--- src/rtl/flow_table_config.sv ---
// flow_table_config: control-side writer for the flow director lookup table.
//   Accepts INSERT/DELETE/CLEAR_ALL commands over valid/ready and runs
//   read-check-write sequences on the table RAM ports.
//   It keeps a count of valid entries and returns one status per command.
// Ports:
//   clk, rst (async, active-low)
//   in_cfg_*       command channel (op, idx, key, queue)
//   tbl_rd_*       table read strobe/address; tbl_rd_vld_bit returns 1 cycle later
//   tbl_wr_*       table write strobe/address/data {valid, key, queue}
//   tbl_busy       high while a CLEAR_ALL sweep is running
//   out_resp_*     response channel (echoed op, status)
//   occupancy      number of valid entries
module flow_table_config #(
  parameter int KEY_W   = 96,
  parameter int QUEUE_W = 16,
  parameter int IDX_W   = 13
) (
  input  logic                       clk,
  input  logic                       rst,
  input  logic                       in_cfg_valid,
  output logic                       in_cfg_ready,
  input  logic [1:0]                 in_cfg_op,
  input  logic [IDX_W-1:0]           in_cfg_idx,
  input  logic [KEY_W-1:0]           in_cfg_key,
  input  logic [QUEUE_W-1:0]         in_cfg_queue,
  output logic                       tbl_rd_en,
  output logic [IDX_W-1:0]           tbl_rd_addr,
  input  logic                       tbl_rd_vld_bit,
  output logic                       tbl_wr_en,
  output logic [IDX_W-1:0]           tbl_wr_addr,
  output logic [KEY_W+QUEUE_W:0]     tbl_wr_data,
  output logic                       tbl_busy,
  output logic                       out_resp_valid,
  input  logic                       out_resp_ready,
  output logic [1:0]                 out_resp_op,
  output logic [1:0]                 out_resp_status,
  output logic [IDX_W:0]             occupancy
);
  localparam logic [1:0] OP_INS = 2'd0;
  localparam logic [1:0] OP_DEL = 2'd1;
  localparam logic [1:0] OP_CLR = 2'd2;
  localparam logic [1:0] OP_BAD = 2'd3;
  localparam logic [1:0] ST_OK   = 2'd0;
  localparam logic [1:0] ST_REPL = 2'd1;
  localparam logic [1:0] ST_NF   = 2'd2;
  localparam logic [1:0] ST_BAD  = 2'd3;
  localparam logic [IDX_W:0] OCC_MAX = {1'b1, {IDX_W{1'b0}}};

  typedef enum logic [2:0] {IDLE, RD, CHK, CLR, RESP} state_t;

  state_t               state_q, state_d;
  logic [1:0]           op_q, op_d;
  logic [IDX_W-1:0]     idx_q, idx_d;
  logic [KEY_W-1:0]     key_q, key_d;
  logic [QUEUE_W-1:0]   queue_q, queue_d;
  logic [IDX_W-1:0]     cnt_q, cnt_d;
  logic [IDX_W:0]       occ_q, occ_d;
  logic [1:0]           status_q, status_d;
  logic                 rd_en_q, rd_en_d;
  logic                 busy_q, busy_d;
  logic                 resp_valid_q, resp_valid_d;
  logic                 chk, chk_wr, wr_ins;

  // The valid bit only arrives in CHK, so the CHK write is decoded from it directly.
  assign chk    = state_q == CHK;
  assign chk_wr = chk && (op_q == OP_INS || tbl_rd_vld_bit);
  assign wr_ins = chk && op_q == OP_INS;

  assign in_cfg_ready    = state_q == IDLE;
  assign tbl_rd_en       = rd_en_q;
  assign tbl_rd_addr     = rd_en_q ? idx_q : '0;
  assign tbl_wr_en       = busy_q | chk_wr;
  assign tbl_wr_addr     = busy_q ? cnt_q : chk_wr ? idx_q : '0;
  assign tbl_wr_data     = wr_ins ? {1'b1, key_q, queue_q} : '0;
  assign tbl_busy        = busy_q;
  assign out_resp_valid  = resp_valid_q;
  assign out_resp_op     = op_q;
  assign out_resp_status = status_q;
  assign occupancy       = occ_q;

  always_comb begin
    state_d      = state_q;
    op_d         = op_q;
    idx_d        = idx_q;
    key_d        = key_q;
    queue_d      = queue_q;
    cnt_d        = cnt_q;
    occ_d        = occ_q;
    status_d     = status_q;
    rd_en_d      = 1'b0;
    busy_d       = busy_q;
    resp_valid_d = resp_valid_q;
    case (state_q)
      IDLE: if (in_cfg_valid) begin
        op_d         = in_cfg_op;
        idx_d        = in_cfg_idx;
        key_d        = in_cfg_key;
        queue_d      = in_cfg_queue;
        cnt_d        = '0;
        state_d      = in_cfg_op == OP_CLR ? CLR : in_cfg_op == OP_BAD ? RESP : RD;
        rd_en_d      = in_cfg_op == OP_INS || in_cfg_op == OP_DEL;
        busy_d       = in_cfg_op == OP_CLR;
        resp_valid_d = in_cfg_op == OP_BAD;
        status_d     = ST_BAD;
      end
      RD: state_d = CHK;
      CHK: begin
        status_d     = op_q == OP_INS ? (tbl_rd_vld_bit ? ST_REPL : ST_OK)
                                      : (tbl_rd_vld_bit ? ST_OK : ST_NF);
        occ_d        = (op_q == OP_INS && !tbl_rd_vld_bit && occ_q != OCC_MAX) ? occ_q + (IDX_W+1)'(1)
                     : (op_q == OP_DEL && tbl_rd_vld_bit && occ_q != '0) ? occ_q - (IDX_W+1)'(1)
                     : occ_q;
        state_d      = RESP;
        resp_valid_d = 1'b1;
      end
      // Stop on the last address instead of incrementing so the counter never wraps.
      CLR: if (&cnt_q) begin
        busy_d       = 1'b0;
        occ_d        = '0;
        status_d     = ST_OK;
        state_d      = RESP;
        resp_valid_d = 1'b1;
      end else begin
        cnt_d = cnt_q + IDX_W'(1);
      end
      RESP: if (out_resp_ready) begin
        resp_valid_d = 1'b0;
        state_d      = IDLE;
      end
      default: state_d = IDLE;
    endcase
  end

  always_ff @(posedge clk or negedge rst) begin
    if (!rst) begin
      state_q      <= IDLE;
      op_q         <= '0;
      idx_q        <= '0;
      key_q        <= '0;
      queue_q      <= '0;
      cnt_q        <= '0;
      occ_q        <= '0;
      status_q     <= '0;
      rd_en_q      <= 1'b0;
      busy_q       <= 1'b0;
      resp_valid_q <= 1'b0;
    end else begin
      state_q      <= state_d;
      op_q         <= op_d;
      idx_q        <= idx_d;
      key_q        <= key_d;
      queue_q      <= queue_d;
      cnt_q        <= cnt_d;
      occ_q        <= occ_d;
      status_q     <= status_d;
      rd_en_q      <= rd_en_d;
      busy_q       <= busy_d;
      resp_valid_q <= resp_valid_d;
    end
  end

  occ_bound: assert property (@(posedge clk) disable iff (!rst) occ_q <= OCC_MAX);

endmodule

--- config.mk ---
export PLATFORM = asap7
export DESIGN_NAME = flow_table_config
export DESIGN_NICKNAME = d
export VERILOG_FILES = /design/src/rtl/flow_table_config.sv
export SDC_FILE = /design/constraint.sdc
export NUM_CORES = 1
export LEC_CHECK = 0
export BUFFER_PORTS_ARGS = -buffer_cell BUFx4_ASAP7_75t_R
export CORE_UTILIZATION = 40
export CORNER = TC
export CTS_BUF_LIST = BUFx4_ASAP7_75t_R BUFx8_ASAP7_75t_R BUFx16f_ASAP7_75t_R
export CTS_CLUSTER_SIZE = 40
export DETAILED_ROUTE_END_ITERATION = 7
export PLACE_DENSITY = 0.68
export SYNTH_ARGS = -nofsm -noshare
export SYNTH_HDL_FRONTEND = slang
export SYNTH_SLANG_ARGS = --single-unit
--- constraint.sdc ---
# times in ps, capacitances in fF
create_clock -name clk -period 489 [get_ports clk]
set_input_delay 24.45 -clock clk [delete_from_list [all_inputs] [get_ports clk]]
set_output_delay 24.45 -clock clk [all_outputs]
set_load 2 [all_outputs]
Word-level counts from Yosys, hierarchy flattened
Index checks and enable logic that the tools add are counted.
- muxes and demuxes: 32
- add/subtract/negate cells: 3
- reductions and logical operators: 25
- equal/unequal tests: 14
- bitwise logic cells: 1
- operators with widths (operator ; number):
    2-to-1 mux 113 bit ; 1
    2-to-1 mux 13 bit ; 5
    2-to-1 mux 14 bit ; 3
    one-hot mux 14 bit (2 select lines) ; 1
    one-hot mux 13 bit (2 select lines) ; 1
    2-to-1 mux 3 bit ; 5
    one-hot mux 3 bit (5 select lines) ; 1
    AND reduction 3 bit ; 5
    adder 14 x 1 -> 14 bit, second input constant ; 1
    inequality test 14 bit, second input constant ; 1
    nonzero test 14 bit ; 1
    subtractor 14 x 1 -> 14 bit, second input constant ; 1
    adder 13 x 1 -> 13 bit, second input constant ; 1
    AND reduction 13 bit ; 1
    2-to-1 mux 1 bit ; 8
    2-to-1 mux 2 bit ; 4
    inequality test 2 bit, second input constant ; 4
    equality test 3 x 2 -> 1 bit, second input constant ; 2
    logical AND 1 bit ; 6
    one-hot mux 2 bit (3 select lines) ; 1
    equality test 2 x 1 -> 1 bit, second input constant ; 2
    equality test 2 bit, second input constant ; 2
    logical NOT 2 bit ; 2
    one-hot mux 1 bit (4 select lines) ; 1
    other kinds (13) ; 15
- output and inout bits: 162
- logic and storage cells: 86
- bits in registers: 162
- input port bits: 132

Logic depth before layout (Yosys ltp)
Gate-level depths: netlist of run 1.
- depth in word-level cells: 6
- mapped depth: 14
- depth with buffers taken out: 12

Worst setup path before layout of run 1
No wires, ideal clock.
- kind: register -> register
- start point: register occ_q[2] (netlist: occupancy[2])
- end point: register occ_q[12] (netlist: occupancy[12])
- setup slack: -12.1 ps
- arrival time: 492.5 ps
- data required time: 480.4 ps
- buffers on the path: 1
- stages on the path, launching flop included: 14
- cell sequence: DFFASRHQNx1 -> AND3x1 -> AND5x2 -> NOR2x1 -> INVx2 -> BUFx3 -> FAx1 -> NOR2x1 -> OR3x1 -> OAI21x1 -> AO22x2 -> OR3x1 -> OA211x2 -> AO221x2
- word-level cells in the longest chain between the ends: 4
- elaborated cells on any way between the ends: 11
- classes of those cells: add/sub: 2; eq/ne: 2; mux: 3; reduce/logical: 4
- ends and longest elaborated chain (item ; RTL line ; RTL):
    start, declared ; 57 ; logic [IDX_W:0] occ_q, occ_d;
    start signal, assigned ; 142 ; occ_q <= '0;
    start signal, assigned ; 154 ; occ_q <= occ_d;
    subtractor 14 x 1 -> 14 bit, or another cell as far along ; 111 ; : (op_q == OP_DEL && tbl_rd_vld_bit && occ_q != '0) ? occ_q - (IDX_W+1)'(1)
    2-to-1 mux 14 bit, or another cell as far along ; 111 ;
    2-to-1 mux 14 bit or inequality test 3 x 1 -> 1 bit (tied branches) ; - ;
    one-hot mux 14 bit (2 select lines) or AND reduction 3 bit (tied branches) ; - ;
Parallel ways exist; a longest one is shown, timed or not. The select of a mux whose other input is x is not followed.
A chain may end at the register's enable or synchronous reset.

Worst setup path after layout of run 1
- start point: register state_q[1]
- end point: output tbl_wr_data[84]
- word-level cells in the longest chain between the ends: 3
- ends and longest elaborated chain (item ; RTL line ; RTL):
    start, declared ; 51 ; state_t state_q, state_d;
    start signal, assigned ; 148 ; state_q <= state_d;
    equality test 3 x 2 -> 1 bit ; 65 ; assign chk = state_q == CHK;
    logical AND 1 bit ; 67 ; assign wr_ins = chk && op_q == OP_INS;
    2-to-1 mux 113 bit ; 74 ; assign tbl_wr_data = wr_ins ? {1'b1, key_q, queue_q} : '0;
    end, declared ; 31 ; output logic [KEY_W+QUEUE_W:0] tbl_wr_data,
Every way passes these cells.

==> flow_metrics.env, run 1 <==
export IMPL_fin_crit_sh_pct=96.7
export IMPL_cts_tree="done"
export IMPL_first_iter_violations=237
export IMPL_crit_arrival_ps=449
export IMPL_avgRoutedWirePerCell_um=2.02
export IMPL_path_buf_inv=3
export IMPL_worstSetupStartpointType="flip-flop"
export IMPL_path_class="reg -> out"
export IMPL_dr_pass1_iters=4
export IMPL_crit_path_end_kind="primary output"
export IMPL_grt_start_max_net_pins=116
export IMPL_coreArea_um2=312
export IMPL_area_growth_syn_to_layout_pct=65.6
export IMPL_slew_viol_final=0
export IMPL_clock_skew_ps=7.21
export IMPL_worst_slew_pin_slew_ps=213
export IMPL_path_cells="INVx1 > NAND2x2 > OR3x1 > BUFx8 > NOR2x1 > BUFx4"
export IMPL_synthArstFlopShare_pct=100
export IMPL_synth_warnings=1
export IMPL_nFillCells=1444
export IMPL_power_switching_mw=0.936
export IMPL_combinationalPowerShare_pct=50.3
export IMPL_slew_limit_headroom_pct=33.4
export IMPL_viasPerCell=6.30
export IMPL_layout_cells_non_filler=1985
export IMPL_ant_nets=0
export IMPL_insertedDiodeCount=0
export IMPL_place_ws_ps=46.2
export IMPL_period_needed_ps=473
export IMPL_hold_viol_final=0
export IMPL_yosysSeqAreaShare_pct=48.5
export IMPL_dpl_cell_area_um2=165
export IMPL_cp_max_fo=67
export IMPL_fmax_ghz=2.11
export IMPL_ys_ff_latch=162
export IMPL_p_int_mw=1.56
export IMPL_critPathMaxStageDelay_ps=72
export IMPL_final_area_um2=210
export IMPL_die_width_um=19.8
export IMPL_synthCells=887
export IMPL_cp_top_family="buffers and inverters"
export IMPL_drt_total_wl_mm=4.00
export IMPL_nets=1977
export IMPL_rows=65
export IMPL_grt_pass1_vias=10462
export IMPL_die_area_um2=392
export IMPL_seqPwrFrac_pct=32.4
export IMPL_numCtsBuffers=17
export IMPL_p_leak_nw=174
export IMPL_clk_latency_ps=108
export IMPL_layout_setup_ws_ps=16.0
export IMPL_setup_viol=0
export IMPL_status="complete, no violations"
export IMPL_start_util_pct=40.6
export IMPL_hold_path_class="in -> reg"
export IMPL_final_setup_tns_ps=0
export IMPL_clk_pin_slew_worst_paths_ps=14
export IMPL_synth_cell_types=42
export IMPL_cts_sinks=162
export IMPL_grt_ovfl_total=0
export IMPL_clock_tree_buffer_depth=2
export IMPL_rsz0062_at_grt="no"
export IMPL_grt_pass1_wl_mm=5.39
export IMPL_sw_frac_of_total_pct=37.4
export IMPL_grt_usage_pct=10.8
export IMPL_dp_cells=1433
export IMPL_vias=12513
export IMPL_drv_cap=0
export IMPL_p_clk_share_pct=17.3
export IMPL_slowest_stage="DFFASRHQNx1"
export IMPL_syn_cell_area_um2=127
export IMPL_power_density_mw_per_mm2=11900
export IMPL_postCtsSetupBuffers=0
export IMPL_io_pins=294
export IMPL_cts_root_buf="BUFx4"
export IMPL_post_synth_cell_area_avg_um2=0.143
export IMPL_ir_drop_v=0.00447
export IMPL_layout_drive_gt1_share_pct=50.8
export IMPL_h_tree_depth=4
export IMPL_port_buffers=293
export IMPL_drc_errors=0
export IMPL_ys_flop_type="DFFASRHQNx1"
export IMPL_routabilityCongestion=0.566
export IMPL_required_ps=465
export IMPL_dp_hpwl_mm=2.39
export IMPL_die_h_um=19.8
cell type report:
cell class                 count  area [um^2]  share of cell area, %
sequential                   162         61.4                   29.3
timing repair buffer         840         70.6                   33.6
clock buffer                  21         5.79                   2.76
tie                          162         7.09                   3.38
clock inverter                 9        0.714                  0.341
multi-input combinational    616         58.4                   27.8
tap                          130         3.79                   1.81
inverter                      45         2.00                  0.952
sequential cells by signal, summed over array words and instances (netlist names):
signal	flops
out_resp_status	2
tbl_rd_en	1
queue_q	16
state_q	3
key_q	96
out_resp_op	2
cnt_q	13
occupancy	14
tbl_busy	1
out_resp_valid	1
idx_q	13
per-stage QoR:
stage / power, mW / util (%) / hold WS [ps]
5_1_grt: 2.58 / 67.3 / 2.48
2_1_floorplan: 1.57 / - / 3.29
6_report: 2.50 / 67.3 / 4.60
3_3_place_gp: 1.78 / 52.9 / 53.5
4_1_cts: 2.40 / 61.9 / -56.8
3_5_place_dp: 1.79 / 52.9 / 52.1
cell usage in the layout, fill, tap and decap left out, drive strengths merged, types with 10 or more instances in the layout:
master | Yosys | layout
NAND2 | 27 | 27
AOI21 | 10 | 10
OA21 | 12 | 12
NOR2 | 260 | 260
BUF | 63 | 861
AO21 | 148 | 148
OR2 | 12 | 12
TIEHI | 1 | 162
AND4 | 11 | 11
OAI21 | 23 | 23
AND3 | 19 | 19
AND2 | 12 | 12
OA211 | 19 | 19
DFFASRHQN | 162 | 162
INV | 45 | 54
OR3 | 25 | 25
repair_timing:
action / 4_1_cts / 5_1_grt
hold endpoints to repair: 193 / 141
hold buffers: 295 / 227
endpoints found under the setup margin: 0 / 34
layer usage:
layer	share of wire (%)	routed length, um	vias up	global-route usage (%)
M7	0	0	-	0
M6	0	0	0	0
M5	4.8	194	2	3.92
M4	12	465	222	5.14
M3	52	2060	919	21.4
M2	32	1280	6694	22.9
M1	-	-	4676	-
cells by family (layout without fill, tap and decap cells):
group,Yosys count,after routing,share of synthesized area [%]
adder cells (fa/ha/maj),1,1,0.161
AO/OA/AOI/OAI,226,226,17.8
AND/OR/NAND/NOR,385,385,27.6
flip-flops,162,162,48.5
buffers and inverters,108,915,5.46
XOR/XNOR,4,4,0.507
other,1,162,0.0345
Yosys cell counts, types with 9 or more instances:
cell type    number  share of area, %
OAI21x1          23               2.1
OR3x1            25               1.7
OA21x2           12              0.97
OR4x1             9              0.73
NAND2x1          27               1.9
AO21x1          148                10
OA211x2          19               1.7
AND3x1           19               1.3
AND2x2           11              0.76
DFFASRHQNx1     162                48
AOI21x1          10              0.92
INVx1            43               1.5
BUFx2            57               3.3
NOR2x1          260                18
AND4x1           10              0.81
OR2x2            12              0.83
tightest hold or removal path, delay by kind of cell:
kind | cells | cell delay (ps)
buffers and inverters | 3 | 52
AO/OA/AOI/OAI | 2 | 35
AND/OR/NAND/NOR | 1 | 13
worst paths after layout:
path / from / to / slack, ps / depth (start not counted)
setup / recovery: state_q[1] / tbl_wr_data[84] / 16 / 6
hold / removal: tbl_rd_vld_bit / out_resp_status[1] / 5 / 6
setup reg to reg: occupancy[1] / occupancy[12] / 39 / 12
hold reg to reg: occupancy[13] / occupancy[13] / 59 / 1
max in group asynchronous: rst / key_q[89] / 408 / 6
min in group asynchronous: rst / occupancy[11] / 14 / 6
power groups by stage:
stage                     clock network (mW)  logic, mW  registers, mW
after floorplan                            0      0.779          0.789
after global placement                     0      0.976          0.807
after detailed placement                   0      0.984          0.808
after CTS                              0.434       1.16          0.803
after global routing                   0.446       1.31          0.821
final                                  0.432       1.26          0.811
Power figures use the tool's default switching activity.
==> run 2, diff against run 1 <==
- clock period: 489 -> 410 ps (I/O delays scaled with it)
==> flow_metrics.env, run 2 (same netlist as run 1, synthesis figures left out) <==
export IMPL_place_ws_ps=8.58
export IMPL_routabilityCongestion=0.579
export IMPL_start_util_pct=40.6
export IMPL_period_needed_ps=409
export IMPL_hold_depth=6
export IMPL_status="complete, no violations"
export IMPL_p_clk_share_pct=16.9
export IMPL_total_power_mw=3.09
export IMPL_worst_slew_pin_slew_ps=159
export IMPL_insertedDiodeCount=0
export IMPL_seqPwrFrac_pct=31.5
export IMPL_grt_use_m3_pct=21.9
export IMPL_fmax_ghz=2.45
export IMPL_clk_latency_ps=108
export IMPL_slew_limit_headroom_pct=50.5
export IMPL_die_area_um2=392
export IMPL_drc_errors=0
export IMPL_largest_register_ffs=96
export IMPL_rows=65
export IMPL_grt_pass1_wl_mm=5.48
export IMPL_holdPathEnd="key_q[71]"
export IMPL_r2r_start="occupancy[2]"
export IMPL_clk_pin_slew_worst_paths_ps=17
export IMPL_port_buffers=293
export IMPL_numCtsBuffers=17
export IMPL_cp_top_family="simple AND/OR/NAND/NOR gates"
export IMPL_die_width_um=19.8
export IMPL_fin_crit_sh_pct=99.7
export IMPL_path_cells="AND3x4 > AND5x2 > NOR2x2 > INVx3 > FAx1 > NOR2x1 > OR3x1 > OAI21x1 > AO22x2 > BUFx3 > OR2x2 > AO31x2 > AO21x1"
export IMPL_sw_frac_of_total_pct=37.9
export IMPL_grt_usage_pct=11.0
export IMPL_cts_sinks=162
export IMPL_setup_viol=0
export IMPL_coreArea_um2=312
export IMPL_grt_start_max_net_pins=81
export IMPL_grt_ovfl_total=0
export IMPL_layout_drive_gt1_share_pct=53.6
export IMPL_p_int_mw=1.92
export IMPL_ant_nets=0
export IMPL_regMostFlops="key_q"
export IMPL_combinationalPowerShare_pct=51.5
export IMPL_slowest_stage="DFFASRHQNx1"
export IMPL_hold_path_class="in -> reg"
export IMPL_crit_arrival_ps=495
export IMPL_required_ps=497
export IMPL_die_h_um=19.8
export IMPL_reg2regPathDepth=13
export IMPL_slew_viol_final=0
export IMPL_hold_viol_final=0
export IMPL_critPathMaxStageDelay_ps=63
export IMPL_path_class="reg -> reg"
export IMPL_p_leak_nw=184
export IMPL_r2r_end="occupancy[8]"
export IMPL_power_switching_mw=1.17
export IMPL_crit_path_end_kind="flip-flop"
export IMPL_cts_tree="done"
export IMPL_final_common_cell="BUFx2"
export IMPL_cp_max_fo=5
export IMPL_path_buf_inv=2
export IMPL_whs_ps=7.34
export IMPL_final_setup_tns_ps=0
export IMPL_rsz0062_at_grt="yes"
export IMPL_rrSetupSlack_ps=1
export IMPL_grt_pass1_vias=10708
export IMPL_dr_pass1_iters=4
export IMPL_final_util_pct=69.2
export IMPL_final_cell_mix="BUFx2, BUFx4, NOR2x1"
export IMPL_clock_skew_ps=7.43
export IMPL_cts_root_buf="BUFx4"
export IMPL_gr_usage_m4_pct=5.61
export IMPL_vias=12867
export IMPL_io_pins=294
export IMPL_dp_hpwl_mm=2.41
export IMPL_grt_util_m2_pct=22.9
export IMPL_first_iter_violations=344
export IMPL_area_growth_syn_to_layout_pct=70.2
export IMPL_nets=2007
export IMPL_h_tree_depth=4
export IMPL_min_from="in_cfg_key[71]"
export IMPL_clock_tree_buffer_depth=2
export IMPL_cp_depth=13
export IMPL_worstSetupStartpointType="flip-flop"
export IMPL_viasPerCell=6.38
export IMPL_gr_max_usage_layer="M2"
export IMPL_drt_total_wl_mm=4.19
export IMPL_ir_drop_v=0.00533
export IMPL_avgRoutedWirePerCell_um=2.08
export IMPL_layout_setup_ws_ps=1.37
export IMPL_drv_cap=0
export IMPL_power_density_mw_per_mm2=14300
## run 2: changes by cell type in the layout (fill, tap and decap cells not counted), sizes merged
cell | previous run | this run
BUF | 861 | 890
INV | 54 | 57
## run 2: worst register-to-register path, stage by stage (launching register included)
cell	delay [ps]
DFFASRHQNx1	63
AND3x4	36
AND5x2	33
NOR2x2	16
INVx3	10
FAx1	46
NOR2x1	20
OR3x1	33
OAI21x1	19
AO22x2	31
BUFx3	21
OR2x2	22
AO31x2	21
AO21x1	19
## run 2: power groups by stage
| stage | registers (mW) | clock network (mW) | logic, mW |
|---|---|---|---|
| 2_1_floorplan | 0.942 | 0 | 0.931 |
| 3_3_place_gp | 0.955 | 0 | 1.21 |
| 3_5_place_dp | 0.956 | 0 | 1.22 |
| 4_1_cts | 0.948 | 0.528 | 1.44 |
| 5_1_grt | 0.985 | 0.544 | 1.65 |
| 6_report | 0.975 | 0.523 | 1.59 |
## run 2: layout make-up
| class | instances | area [um^2] |
|---|---|---|
| Clock buffer | 20 | 5.69 |
| Tap cell | 130 | 3.79 |
| Inverter | 45 | 2.04 |
| Tie cell | 162 | 7.09 |
| Sequential cell | 162 | 61.4 |
| Multi-Input combinational cell | 616 | 60.4 |
| Fill cell | 1385 | 96.2 |
| Clock inverter | 12 | 1.01 |
| Timing Repair Buffer | 870 | 74.2 |
## run 2: worst max path at each step
stage,to,from
global route,occupancy[8],occupancy[2]
CTS,occupancy[8],occupancy[2]
global placement,occupancy[8],occupancy[2]
floorplan,occupancy[12],occupancy[2]
finish,occupancy[8],occupancy[2]
detailed placement,occupancy[8],occupancy[2]
## run 2: metal layers
| layer | part of all wire, % | vias to the layer above | routed length [um] |
|---|---|---|---|
| M7 | 0 | - | 0 |
| M4 | 11 | 219 | 469 |
| M6 | 0 | 0 | 0 |
| M5 | 4.8 | 0 | 203 |
| M1 | - | 4738 | - |
| M3 | 53 | 959 | 2200 |
| M2 | 31 | 6951 | 1310 |
## run 2: through the flow
| stage | instance area [um^2] | cells |
|---|---|---|
| after detailed placement | 167 | 1449 |
| after global routing | 216 | 2017 |
| after CTS | 196 | 1782 |
| after global placement | 167 | 1449 |
| final | 216 | 2017 |
| after floorplan | 134 | 1048 |
## run 2: repair_timing
action | in CTS | in global routing
hold buffers | 299 | 226
pin swaps | 1 | 17
setup buffers | 2 | 8
setup endpoints to repair | 126 | 96
gates cloned | 0 | 1
hold endpoints to repair | 200 | 304
==> run 3, diff against run 2 <==
- CELL_PAD_IN_SITES_DETAIL_PLACEMENT: not set -> 1
- CELL_PAD_IN_SITES_GLOBAL_PLACEMENT: not set -> 1
- CORE_UTILIZATION: 40 -> 38
- MAX_ROUTING_LAYER: not set -> M5
- PLACE_DENSITY: 0.68 -> not set
- PLACE_DENSITY_LB_ADDON: not set -> 0.1
==> flow_metrics.env, run 3 (same netlist as run 1, synthesis figures left out) <==
export IMPL_reg2regPathDepth=12
export IMPL_rows=67
export IMPL_grt_pass1_wl_mm=6.23
export IMPL_dr_pass1_iters=4
export IMPL_path_buf_inv=1
export IMPL_worst_slew_pin_slew_ps=186
export IMPL_p_int_mw=1.93
export IMPL_slowest_stage="DFFASRHQNx1"
export IMPL_final_common_cell="BUFx2"
export IMPL_cp_common_cell="OR3x1"
export IMPL_start_util_pct=38.5
export IMPL_cts_sinks=162
export IMPL_io_pins=294
export IMPL_clk_latency_ps=108
export IMPL_port_buffers=293
export IMPL_die_h_um=20.3
export IMPL_regMostFlops="key_q"
export IMPL_hold_path_class="in -> reg"
export IMPL_hold_viol_final=0
export IMPL_setup_viol=2
export IMPL_h_tree_depth=4
export IMPL_m2Wirelength_mm=1.64
export IMPL_rrSetupSlack_ps=-2
export IMPL_routabilityCongestion=0.598
export IMPL_coreArea_um2=329
export IMPL_cp_depth=12
export IMPL_layout_drive_gt1_share_pct=51.9
export IMPL_period_needed_ps=412
export IMPL_numCtsBuffers=17
export IMPL_dp_hpwl_mm=2.53
export IMPL_avgRoutedWirePerCell_um=2.57
export IMPL_dr_wl_m4_um=505
export IMPL_dr_wl_m3_mm=2.83
export IMPL_p_leak_nw=180
export IMPL_grt_start_max_net_pins=97
export IMPL_place_ws_ps=4.79
export IMPL_dp_cells=1458
export IMPL_register_area_um2=61.4
export IMPL_worstSetupStartpointType="flip-flop"
export IMPL_status="finished, violations left"
export IMPL_path_class="reg -> reg"
export IMPL_vias=13252
export IMPL_cp_max_fo=5
export IMPL_crit_path_end_kind="flip-flop"
export IMPL_r2r_end="occupancy[12]"
export IMPL_fin_crit_sh_pct=100
export IMPL_power_switching_mw=1.20
export IMPL_viasPerCell=6.55
export IMPL_nFillCells=2707
export IMPL_cts_root_buf="BUFx4"
export IMPL_clock_skew_ps=7.45
export IMPL_drt_total_wl_mm=5.21
export IMPL_power_density_mw_per_mm2=14600
export IMPL_nets=2010
export IMPL_grt_pass1_vias=11394
export IMPL_drc_errors=0
export IMPL_cp_top_family="simple AND/OR/NAND/NOR gates"
export IMPL_drv_cap=0
export IMPL_ant_nets=0
export IMPL_insertedDiodeCount=0
export IMPL_clock_tree_buffer_depth=2
export IMPL_path_cells="AND4x1 > AND5x2 > NOR2x2 > INVx3 > FAx1 > NOR2x1 > OR3x1 > OAI21x1 > AO22x2 > OR3x1 > OA211x2 > AO221x2"
export IMPL_final_setup_tns_ps=-2.64
export IMPL_cts_tree="done"
export IMPL_largest_register_ffs=96
export IMPL_r2r_start="occupancy[3]"
export IMPL_ir_drop_v=0.00518
export IMPL_fmax_ghz=2.43
export IMPL_p_clk_share_pct=17.3
export IMPL_clk_pin_slew_worst_paths_ps=15
export IMPL_critPathMaxStageDelay_ps=60
export IMPL_slew_limit_headroom_pct=42.0
export IMPL_violations="setup timing"
export IMPL_seqPwrFrac_pct=31.0
export IMPL_crit_arrival_ps=508
export IMPL_grt_ovfl_total=0
export IMPL_combinationalPowerShare_pct=51.6
export IMPL_final_cell_mix="BUFx2, BUFx4, NOR2x1"
export IMPL_multi_input_comb_area_um2=58.6
export IMPL_die_width_um=20.3
export IMPL_layout_cells_non_filler=2024
export IMPL_first_iter_violations=236
export IMPL_die_area_um2=410
export IMPL_layout_setup_ws_ps=-1.86
export IMPL_required_ps=507
export IMPL_area_growth_syn_to_layout_pct=68.6
export IMPL_rsz0062_at_grt="yes"
export IMPL_cp_endpoint="occupancy[12]"
export IMPL_critPathLaunch="occupancy[3]"
export IMPL_slew_viol_final=0
export IMPL_sw_frac_of_total_pct=38.3
export IMPL_grt_usage_pct=15.7
run 3: area by class of cell:
type | instances | area share [%]
tap | 134 | 1.83
sequential | 162 | 28.8
multi-input combinational | 617 | 27.5
tie | 162 | 3.32
inverter | 45 | 0.949
timing repair buffer | 872 | 34.5
clock buffer | 24 | 2.92
clock inverter | 8 | 0.294
run 3: stage by stage:
step	power (mW)	instance area (um^2)	utilization (%)	hold slack [ps]
final	3.12	213	64.8	5.64
after global routing	3.21	213	64.8	0.194
after CTS	2.93	196	59.6	-62.0
after detailed placement	2.18	167	50.8	53.0
after global placement	2.17	167	50.8	52.6
after floorplan	1.87	134	-	-0.663
run 3: worst register-to-register path: stages, from the launching register on:
cell and delay, ps:
DFFASRHQNx1 60, AND4x1 40, AND5x2 44, NOR2x2 16
INVx3 11, FAx1 38, NOR2x1 18, OR3x1 20
OAI21x1 12, AO22x2 33, OR3x1 35, OA211x2 39
AO221x2 36
run 3: worst min-delay path by stage:
stage / start / to / slack, ps / depth (start not counted)
final: in_cfg_valid / tbl_rd_en / 6 / 5
after floorplan: rst / cnt_q[0] / -0.7 / 0
after global routing: in_cfg_valid / tbl_rd_en / 0.2 / 5
after detailed placement: in_cfg_key[55] / key_q[55] / 53 / 2
after CTS: in_cfg_key[40] / key_q[40] / -62 / 2
after global placement: in_cfg_key[70] / key_q[70] / 53 / 2
run 3: layer usage:
| metal | vias up | part of all wire (%) | GRT usage (%) |
|---|---|---|---|
| M5 | 0 | 4.4 | 3.64 |
| M3 | 1019 | 54 | 26.1 |
| M1 | 4746 | - | - |
| M7 | - | 0 | - |
| M2 | 7289 | 32 | 24.5 |
| M4 | 198 | 9.7 | 4.30 |
| M6 | 0 | 0 | - |
run 3: power groups by stage:
stage                     Clock, mW  Combinational [mW]  Sequential (mW)
after floorplan                   0               0.931            0.942
after global placement            0                1.21            0.954
after global routing          0.557                1.67            0.979
final                         0.542                1.61            0.970
after CTS                     0.539                1.45            0.948
after detailed placement          0                1.23            0.957
run 3: repair_timing:
item / in CTS / in global routing
hold endpoints to repair: 220 / 219
hold buffers: 300 / 224
gates resized for setup: 3 / 4
setup buffers: 1 / 8
endpoints found under the setup margin: 125 / 79
cloned: 0 / 1
pin swaps: 2 / 4
